`src/rtl/sr_latch_writer.sv`:
```
// sr_latch_writer: writes a masked word into a gated SR latch bank with a timed E pulse, then verifies Q read-back.
module sr_latch_writer #(
    parameter int WIDTH   = 8,
    parameter int E_PULSE = 2
) (
    input  logic             clk,
    input  logic             rst,
    input  logic             req,
    input  logic [WIDTH-1:0] wdata,
    input  logic [WIDTH-1:0] wmask,
    input  logic [WIDTH-1:0] q_in,
    output logic             ready,
    output logic [WIDTH-1:0] S,
    output logic [WIDTH-1:0] R,
    output logic             E,
    output logic             done,
    output logic             err
);
    typedef enum logic [2:0] {IDLE, SETUP, PULSE, HOLD, CHECK} state_t;
    state_t state_q, state_d;
    logic [3:0] cnt_q, cnt_d;
    logic [WIDTH-1:0] d_q, d_d, m_q, m_d, s_q, s_d, r_q, r_d;
    logic ready_q, ready_d, e_q, e_d, done_q, done_d, err_q, err_d, drive;
    always_comb begin
        state_d = state_q;
        cnt_d   = cnt_q;
        d_d     = d_q;
        m_d     = m_q;
        err_d   = 1'b0;
        case (state_q)
            IDLE:  if (req) begin
                state_d = SETUP;
                d_d     = wdata;
                m_d     = wmask;
            end
            SETUP: begin
                state_d = PULSE;
                cnt_d   = 4'(E_PULSE - 1);
            end
            PULSE: begin
                state_d = (cnt_q == 4'd0) ? HOLD : PULSE;
                cnt_d   = cnt_q - 4'd1;
            end
            HOLD:  begin
                state_d = CHECK;
                err_d   = |((q_in ^ d_q) & m_q);
            end
            default: state_d = IDLE;
        endcase
        // outputs are registered, so they are decoded from the state being entered
        drive   = state_d inside {SETUP, PULSE, HOLD};
        ready_d = state_d == IDLE;
        e_d     = state_d == PULSE;
        done_d  = state_d == CHECK;
        s_d     = drive ? (d_d & m_d) : '0;
        r_d     = drive ? (~d_d & m_d) : '0;
    end
    always_ff @(posedge clk) begin
        if (rst) begin
            state_q <= IDLE;
            cnt_q   <= '0;
            d_q     <= '0;
            m_q     <= '0;
            s_q     <= '0;
            r_q     <= '0;
            ready_q <= 1'b1;
            e_q     <= 1'b0;
            done_q  <= 1'b0;
            err_q   <= 1'b0;
        end else begin
            state_q <= state_d;
            cnt_q   <= cnt_d;
            d_q     <= d_d;
            m_q     <= m_d;
            s_q     <= s_d;
            r_q     <= r_d;
            ready_q <= ready_d;
            e_q     <= e_d;
            done_q  <= done_d;
            err_q   <= err_d;
        end
    end
    assign ready = ready_q;
    assign S     = s_q;
    assign R     = r_q;
    assign E     = e_q;
    assign done  = done_q;
    assign err   = err_q;
endmodule

```
`config.mk`:
```
export PLATFORM = ihp-sg13g2
export DESIGN_NAME = sr_latch_writer
export DESIGN_NICKNAME = d
export VERILOG_FILES = /design/src/rtl/sr_latch_writer.sv
export SDC_FILE = /design/constraint.sdc
export NUM_CORES = 1
export LEC_CHECK = 0
export BUFFER_PORTS_ARGS = -buffer_cell sg13g2_buf_4
export CAP_MARGIN = 20
export CORE_MARGIN = 20
export CORE_UTILIZATION = 50
export CTS_CLUSTER_DIAMETER = 60
export CTS_CLUSTER_SIZE = 7
export DETAILED_ROUTE_END_ITERATION = 10
export GPL_TIMING_DRIVEN = 0
export PLACE_DENSITY = 0.76
export SYNTH_ARGS = -nofsm -noshare
export SYNTH_HDL_FRONTEND = slang
export SYNTH_SLANG_ARGS = --single-unit
export TNS_END_PERCENT = 50
```
`constraint.sdc`:
```
create_clock -name clk -period 2 [get_ports clk]
set_clock_uncertainty 0.1 [all_clocks]
set_input_delay 0.3 -clock clk [delete_from_list [all_inputs] [get_ports clk]]
set_output_delay 0.3 -clock clk [all_outputs]
set_load 0.01 [all_outputs]
```
==> qor.csv, run 1 <==
metric,value,unit
yosysWarnings,1,
hold_viol,0,
antenna_cells,0,
cts_setup_buffers,0,
cts_buffer_depth,2,
final_common_cell,buf_4,
gp_congestion,0.497,
p_clk_frac,0.183,
end_kind,flop,
io_pins,47,
seqCellArea,2060,um2
grtUsagemetal3,0.101,
syn_area,3700,um2
synth_top_area_share,0.557,
finalWirelength,7670,um
cp.required,1990,ps
num_tap_cells,0,
multiInputGateArea,1400,um2
fin_setup_tns,0,ps
floorplan.initialDensity,0.520,
cts_buffers,9,
syn_to_final_growth,32.9,%
post-route-period-util,0.835,
synthCells,207,
tightest_slew,406,ps
worstSetupStartpointType,flop,
numPortBuffers,46,
vias,1732,
ir_drop,4.42,mV
drc,0,
max_freq,599,MHz
comb_power_share,0.176,
slew_headroom,0.838,
drt_first_pass_iters,4,
hp-class,primary input to flop,
worstHoldStart,rst,
fp-row-count,22,
drv_fanout,0,
track_usage,0.0703,
p_sw,0.405,mW
die_w,126,um
grt.busiest_layer,Metal2,
dr.first_iter.drc_count,51,
clock_latency,230,ps
antenna_found_initial,0,
cp_max_fo,8,
critPathKind,flop to flop,
synthFlopType,dfrbpq_1,
fill_cells,350,
post-route-util,0.691,
yosys_register_bits,42,
cts.sinks,42,
grt_pass1_wl,12100,um
synth-seq-area-share,0.557,
cts.reportedPaths.clkPinSlew,40,ps
synth_cell_types,25,
p_int,1.57,mW
drv_cap,0,
worstReg2RegStart,state_q[2]$_SDFF_PP0_,
swShare,0.205,
cts-root-buf,buf_4,
overflow,0,
cts_tree,done,
most-common-layout-cells,"buf_4, dfrbpq_1, tiehi",
arrival,1660,ps
drive_above_1_share,0.196,
yosysTopAreaCell,dfrbpq_1,
nNetsFinal,344,
die_area,15900,um2
outcome,"complete, no violations",
rsz0062_at_grt,no,
dieHeight,126,um
power_density,403,nW/um2
wire_per_inst,23.9,um
layout_min_cycle_time,1670,ps
p_leak,165,nW
first_global_vias,1792,
core,7110,um2
dp_hpwl,6200,um
hold_buffers,0,
critPathLaunch,state_q[2]$_SDFF_PP0_,
cts-resized-gates,0,
use_metal2,0.187,
vias_per_cell,5.40,
antenna_left,0,
finalSetupViolations,0,
grt_max_degree,9,
final_max_slew_viol_count,0,
htreeDepth,3,
use_metal4,0.00509,
pwr-share-seq,0.641,
synthTopCellsByArea,"dfrbpq_1, a21oi_1, nand2_1",
avgSynthCellArea,17.9,um2
==> power by group through the flow <==
stage          registers [mW]  logic [mW]  clock network (mW)
2_1_floorplan            1.28       0.206                   0
3_3_place_gp             1.28       0.321                   0
3_5_place_dp             1.28       0.347                   0
4_1_cts                  1.27       0.348               0.373
5_1_grt                  1.27       0.384               0.403
6_report                 1.27       0.349               0.363
==> synthesized netlist by cell type, types with 2 or more instances <==
master	instances
a22oi_1	6
nand3b_1	17
nor3_1	2
xor2_1	9
buf_8	4
a21oi_1	37
nand2_1	36
inv_1	4
dfrbpq_1	42
and2_1	3
o21ai_1	3
buf_1	8
or2_1	2
nor2_1	5
nand3_1	19
==> cell families after synthesis <==
group | share of synthesized area
and+or+nand+nor | 0.219
AOI/OAI and AO/OA | 0.120
DFF | 0.557
buffers and inverters | 0.0619
xor gates and xnor gates | 0.0353
muxes | 0.00491
other | 0.00196
==> through the flow <==
step                setup WS [ps]  power [mW]  cell area [um2]  std cells  hold WS (ps)
finish                        331        1.98             4910        321           118
global route                  201        2.06             4910        321           107
CTS                           296        1.99             4910        321           111
detailed placement            303        1.63             4750        306           198
global placement              616        1.60             4660        294           190
floorplan                     837        1.48             3990        248           177
==> flip-flops by register name, indices dropped and copies added, names as in the netlist <==
signal   count
ready        1
err          1
cnt_q        4
S            8
d_q          8
state_q      3
m_q          8
E            1
R            8
==> critical path, cell delays in order (launching register included) <==
cell and delay, ps:
dfrbpq_1 220, buf_16 90, buf_1 150, nor4_2 380, buf_8 170, buf_1 190, nand3b_1 130, a21oi_1 100
==> area by class of cell <==
cell class,count,share of cell area
Clock inverter,6,0.00665
Buffer,14,0.0421
Sequential cell,42,0.419
Multi-Input combinational cell,146,0.286
Clock buffer,9,0.0266
Inverter,4,0.00443
Tie cell,42,0.0621
Timing Repair Buffer,58,0.154
==> layer usage <==
metal,vias to the layer above,wire length [um]
Metal2,753,4080
Metal4,0,389
Metal3,54,3200
Metal1,925,-
Metal5,-,0
==> final timing paths <==
path / endpoint / slack, ps / cells past startpoint
setup / recovery: R[2]$_SDFF_PP0_ / 330 / 7
hold / removal: cnt_q[0]$_SDFFE_PP0P_ / 120 / 2
setup reg to reg: R[2]$_SDFF_PP0_ / 330 / 7
hold reg to reg: cnt_q[3]$_SDFFE_PP0P_ / 200 / 2
(Power assumes the default switching activity.)
==> run 2: changes to the inputs <==
- ABC_AREA: unset -> 1
- CORE_UTILIZATION: 50 -> 49
- PLACE_DENSITY: 0.76 -> 0.77
- clock period: 2 -> 1.39 ns (I/O delays scaled with it)
==> run 2 against run 1 <==
Sequential cell count is the same. Synthesized cell count grew 12%. Combinational power increased by 49%. Via count fell by 3.4%. Maximum frequency grew 30%. Clock power increased by 48%. Area after synthesis up 0.20%.
==> qor.csv, run 2 <==
metric,value,unit,change
outcome,"complete, no violations",,
slowest_stage,dfrbpq_2,,
core,7190,um2,+1.1%
drv_cap,0,,unchanged
die_w,127,um,+0.76%
critPathMaxStageDelay,210,ps,-170 ps
hp-class,primary input to flop,,
hold_viol,0,,unchanged
p_leak,171,nW,+3.2%
yosysWarnings,1,,unchanged
end_kind,flop,,
synthTopCellsByArea,"dfrbpq_1, nor2_1, nand2_1",,
track_usage,0.0639,,-0.00646
grt_max_degree,9,,unchanged
syn_area,3700,um2,+0.20%
cts-root-buf,buf_4,,
crit_path_frequent_cell,nor2_1,,
cts_buffer_depth,2,,unchanged
yosysTopAreaCell,dfrbpq_1,,
multiInputGateArea,1380,um2,-1.3%
synth_cell_types,25,,unchanged
io_pins,47,,unchanged
wire_per_inst,20.6,um,-14%
cts.reportedPaths.clkPinSlew,40,ps,about the same
syn_to_final_growth,34.7,%,
dieHeight,127,um,+0.76%
synth-seq-area-share,0.556,,-0.00113
final_cell_count_no_fill,353,,+10%
drt_first_pass_iters,4,,unchanged
dpl.cell_count,325,,+6.2%
nNetsFinal,376,,+9.3%
dr.first_iter.drc_count,94,,+84%
synth_top_area_share,0.556,,-0.00113
final_max_slew_viol_count,0,,unchanged
synthFlopType,dfrbpq_1,,
seqCellArea,2060,um2,about the same
ir_drop,7.40,mV,+67%
worstSetupStartpointType,flop,,
yosysMostFrequentCell,nor2_1,,
arrival,1300,ps,-360 ps
synth_common_cells,"nor2_1, dfrbpq_1, nand2_1, o21ai_1, inv_1",,
fin_setup_tns,0,ps,unchanged
post-route-period-util,0.922,,+0.0874
power,2.87,mW,+45%
antenna_left,0,,unchanged
avgSynthCellArea,16.0,um2,-10%
slew_headroom,0.923,,+0.0849
overflow,0,,unchanged
vias,1673,,-3.4%
max_freq,780,MHz,+30%
num_tap_cells,0,,unchanged
fill_cells,348,,-0.57%
gp_congestion,0.491,,-1.2%
grt_pass1_wl,10900,um,-10%
dp_hpwl,5590,um,-9.8%
fp-row-count,22,,unchanged
floorplan.initialDensity,0.515,,-0.00477
cts_tree,done,,
vias_per_cell,4.74,,-12%
layout_min_cycle_time,1280,ps,-388 ps
drc,0,,unchanged
clock_latency,230,ps,about the same
cp_max_fo,8,,unchanged
finalWirelength,7280,um,-5.1%
numPortBuffers,45,,-2.2%
first_global_vias,1713,,-4.4%
cp.required,1410,ps,-580 ps
wl_metal2,3980,um,-2.4%
cts_buffers,9,,unchanged
tightest_slew,193,ps,-213 ps
rsz0062_at_grt,no,,
post-route-util,0.694,,+0.00318
critPathBufInv,3,,-1
drive_above_1_share,0.232,,+0.0360
antenna_cells,0,,unchanged
synthCells,231,,+12%
htreeDepth,3,,unchanged
wl_metal4,165,um,-58%
yosys_register_bits,42,,unchanged
most-common-layout-cells,"buf_4, nor2_1, tiehi",,
cts.sinks,42,,unchanged
cp_top_family,simple AND/OR/NAND/NOR gates,,
drv_fanout,0,,unchanged
antenna_found_initial,0,,unchanged
final_common_cell,buf_4,,
power_density,576,nW/um2,+43%
crit_chain,nor2_1 -> nand2_1 -> buf_8 -> buf_4 -> buf_2 -> o21ai_1 -> nor2_1 -> nor2b_2,,
die_area,16100,um2,+1.5%
critPathKind,flop to flop,,
whs,140,ps,+22.5 ps
wl_metal3,3130,um,-2.2%
finalSetupViolations,0,,unchanged
==> run 2: cell count changes in the layout (fill, tap and decap cells not counted), moves of 14 or more <==
cell,previous run,this run
nor2_1,5,51
a21oi_1,37,14
o21ai_1,3,23
nand3_1,19,2
nand3b_1,17,1
inv_1,10,24
nor2b_1,1,15
==> run 2: cells by family after synthesis <==
family | synth area share
xor gates and xnor gates | 0.0118
buffers and inverters | 0.0686
AOI/OAI and AO/OA | 0.0941
other | 0.00196
and+or+nand+nor | 0.268
DFF | 0.556
==> run 2: layer usage <==
metal / vias up / share of wire / global-route usage
Metal1: 954 / - / -
Metal2: 686 / 0.55 / 0.166
Metal3: 33 / 0.43 / 0.0971
Metal5: - / 0 / 0
Metal4: 0 / 0.023 / 0.00119
==> run 2: final cells by class <==
class | instances | area share
buffer | 10 | 0.0291
clock buffer | 9 | 0.0262
inverter | 19 | 0.0218
sequential | 42 | 0.413
multi-input combinational | 159 | 0.277
clock inverter | 6 | 0.00655
timing repair buffer | 66 | 0.165
tie | 42 | 0.0611
==> run 2: through the flow <==
step / setup slack [ps] / area [um2]
floorplan: 342 / 4000
global placement: 149 / 4650
detailed placement: -130 / 4710
CTS: 7.77 / 4900
global route: 2.71 / 4990
finish: 108 / 4990
==> run 2: where the power goes <==
part | switching [mW] | total (mW) | internal, mW
sequential | 0.0384 | 1.81 | 1.77
clock | 0.288 | 0.539 | 0.251
combinational | 0.262 | 0.521 | 0.259
total | 0.589 | 2.87 | 2.28
==> run 2: worst register-to-register path: stages, from the launching register on <==
cell and delay [ps]:
dfrbpq_2 210, nor2_1 80, nand2_1 100, buf_8 100, buf_4 80, buf_2 130
o21ai_1 190, nor2_1 90, nor2b_2 90
==> run 2: what timing repair did <==
item	4_1_cts	5_1_grt
endpoints found under the hold margin	1	0
pin swaps	1	7
resized for setup	1	5
hold buffers	1	0
endpoints found under the setup margin	8	15
setup buffers	1	11
==> run 2: worst paths after layout <==
| path | cells after the start | slack (ps) | startpoint | to |
|---|---|---|---|---|
| worst min register to register | 2 | 220 | cnt_q[3]$_SDFFE_PP0P_ | cnt_q[3]$_SDFFE_PP0P_ |
| worst min-delay path | 3 | 140 | wmask[5] | m_q[5]$_SDFF_PP0_ |
| worst max-delay path | 8 | 110 | state_q[1]$_SDFF_PP0_ | S[6]$_SDFF_PP0_ |
| worst max register to register | 8 | 110 | state_q[1]$_SDFF_PP0_ | S[6]$_SDFF_PP0_ |
==> run 3: changes to the inputs <==
- PLACE_DENSITY: 0.77 -> 0.74
==> run 3 against run 2 <==
Utilization shrank 0.25 points. Maximum frequency grew 0.54%. Non-clock buffer count shrank 3. Sequential power is essentially flat. Sequential share of layout area grew 0.11 points. Routed wire length grew 0.62%. Clock-buffer cell count is the same. Critical path type unchanged. Critical endpoint is now S[0]$_SDFF_PP0_. Highest routed layer is now Metal5.
==> qor.csv, run 3 (same netlist as run 2, synthesis figures left out) <==
metric,value,unit,change
num_tap_cells,0,,unchanged
wl_metal3,3160,um,+0.99%
tightest_slew,200,ps,+6.92 ps
fill_cells,383,,+10%
first_global_vias,1724,,+0.64%
p_clk_frac,0.185,,-0.003
track_usage,0.0651,,+0.00122
power_density,576,nW/um2,about the same
syn_to_final_growth,34.2,%,
numPortBuffers,45,,unchanged
cp_max_fo,8,,unchanged
cts_buffer_depth,2,,unchanged
layout_min_cycle_time,1270,ps,-6.83 ps
rsz0062_at_grt,no,,
slowest_stage,dfrbpq_1,,
dp_hpwl,5710,um,+2.0%
comb_power_share,0.182,,about the same
floorplan.initialDensity,0.515,,unchanged
antenna_left,0,,unchanged
max_freq,784,MHz,+0.54%
post-route-util,0.692,,-0.00252
slew_headroom,0.920,,-0.00276
drv_cap,0,,unchanged
antenna_found_initial,0,,unchanged
gp_congestion,0.492,,+0.20%
swShare,0.203,,-0.00216
hp-class,primary input to flop,,
die_area,16100,um2,unchanged
wire_per_inst,20.9,um,+1.5%
multiInputGateArea,1390,um2,+0.26%
clock_latency,230,ps,about the same
drt_first_pass_iters,4,,unchanged
finalSetupViolations,0,,unchanged
wl_metal2,3930,um,-1.3%
final_cell_count_no_fill,350,,-0.85%
p_int,2.28,mW,-0.11%
pwr-share-seq,0.633,,+0.002
nNetsFinal,373,,-0.80%
cts_buffers,9,,unchanged
antenna_cells,0,,unchanged
end_kind,flop,,
dieHeight,127,um,unchanged
critPathKind,flop to flop,,
core,7190,um2,unchanged
p_leak,164,nW,-3.6%
drv_fanout,0,,unchanged
io_pins,47,,unchanged
dr.first_iter.drc_count,97,,+3.2%
post-route-period-util,0.917,,-0.00491
hold_viol,0,,unchanged
vias_per_cell,4.93,,+3.9%
cp.required,1400,ps,about the same
cts.reportedPaths.clkPinSlew,40,ps,about the same
ir_drop,4.43,mV,-40%
wl_metal4,220,um,+33%
drive_above_1_share,0.237,,+0.00485
drc,0,,unchanged
cts.sinks,42,,unchanged
place_area,4710,um2,unchanged
die_w,127,um,unchanged
cts-root-buf,buf_4,,
p_sw,0.580,mW,-1.4%
final_common_cell,buf_4,,
grt_pass1_wl,11400,um,+4.4%
most-common-layout-cells,"buf_4, nor2_1, dfrbpq_1, tiehi, nand2_1",,
seqCellArea,2060,um2,about the same
fin_setup_tns,0,ps,unchanged
grt_max_degree,9,,unchanged
vias,1724,,+3.0%
dpl.cell_count,325,,unchanged
whs,154,ps,+13.3 ps
design_area,4970,um2,-0.36%
overflow,0,,unchanged
fp-row-count,22,,unchanged
outcome,"complete, no violations",,
crit_chain,nor2_2 -> nand2_1 -> buf_8 -> buf_4 -> buf_2 -> o21ai_1 -> nor2_1 -> nor2b_2,,
htreeDepth,3,,unchanged
worstSetupStartpointType,flop,,
finalWirelength,7330,um,+0.62%
cts_tree,done,,
final_max_slew_viol_count,0,,unchanged
arrival,1280,ps,-20 ps
critPathMaxStageDelay,230,ps,+20 ps
[run 3: cell count changes in the layout (fill, tap and decap cells not counted), sizes merged]
cell  previous run  this run
buf             84        81
[run 3: per-stage QoR]
stage               setup WS [ps]  total power [mW]
floorplan                     342              2.13
global placement              134              2.29
detailed placement           -149              2.33
CTS                          1.49              2.86
global route                 11.3              2.98
finish                        115              2.86
[run 3: power by group through the flow]
stage / registers (mW) / clock network (mW) / logic, mW
6_report: 1.81 / 0.529 / 0.521
5_1_grt: 1.82 / 0.593 / 0.572
4_1_cts: 1.81 / 0.548 / 0.499
3_5_place_dp: 1.83 / 0 / 0.495
3_3_place_gp: 1.83 / 0 / 0.465
2_1_floorplan: 1.83 / 0 / 0.299
[run 3: path summary, 6_finish.rpt]
| path | start | endpoint | slack, ps | cells past startpoint |
|---|---|---|---|---|
| min | wdata[3] | d_q[3]$_SDFF_PP0_ | 150 | 5 |
| max reg2reg | state_q[1]$_SDFF_PP0_ | S[0]$_SDFF_PP0_ | 120 | 8 |
| min reg2reg | cnt_q[3]$_SDFFE_PP0P_ | cnt_q[3]$_SDFFE_PP0P_ | 210 | 2 |
| max | state_q[1]$_SDFF_PP0_ | S[0]$_SDFF_PP0_ | 120 | 8 |
[run 3: worst max-delay path: cells and delay by family (launching register included)]
kind / cells / cell delay (ps)
flip-flops: 1 / 230
AND/OR/NAND/NOR: 4 / 350
buffers and inverters: 3 / 300
AO/OA/AOI/OAI: 1 / 180
[run 3: cell type report]
cell class                 instances  share of cell area
sequential                        42               0.414
multi-input combinational        159               0.279
timing repair buffer              63               0.162
tie                               42              0.0613
buffer                            10              0.0292
clock buffer                       9              0.0263
inverter                          19              0.0219
clock inverter                     6             0.00657
[run 3: metal layers]
metal   up-vias  GRT usage  part of all wire
Metal5        -          0            0.0018
Metal4        2          0             0.030
Metal3       46      0.100              0.43
Metal2      728      0.169              0.54
Metal1      948          -                 -
[run 3: timing repair]
action                                  in CTS  in global routing
endpoints found under the setup margin       8                 14
endpoints found under the hold margin        0                  2
resized for setup                            1                  6
pin swaps                                    1                  6
setup buffers                                1                  8
cloned                                       0                  0
hold buffers                                 0                  1
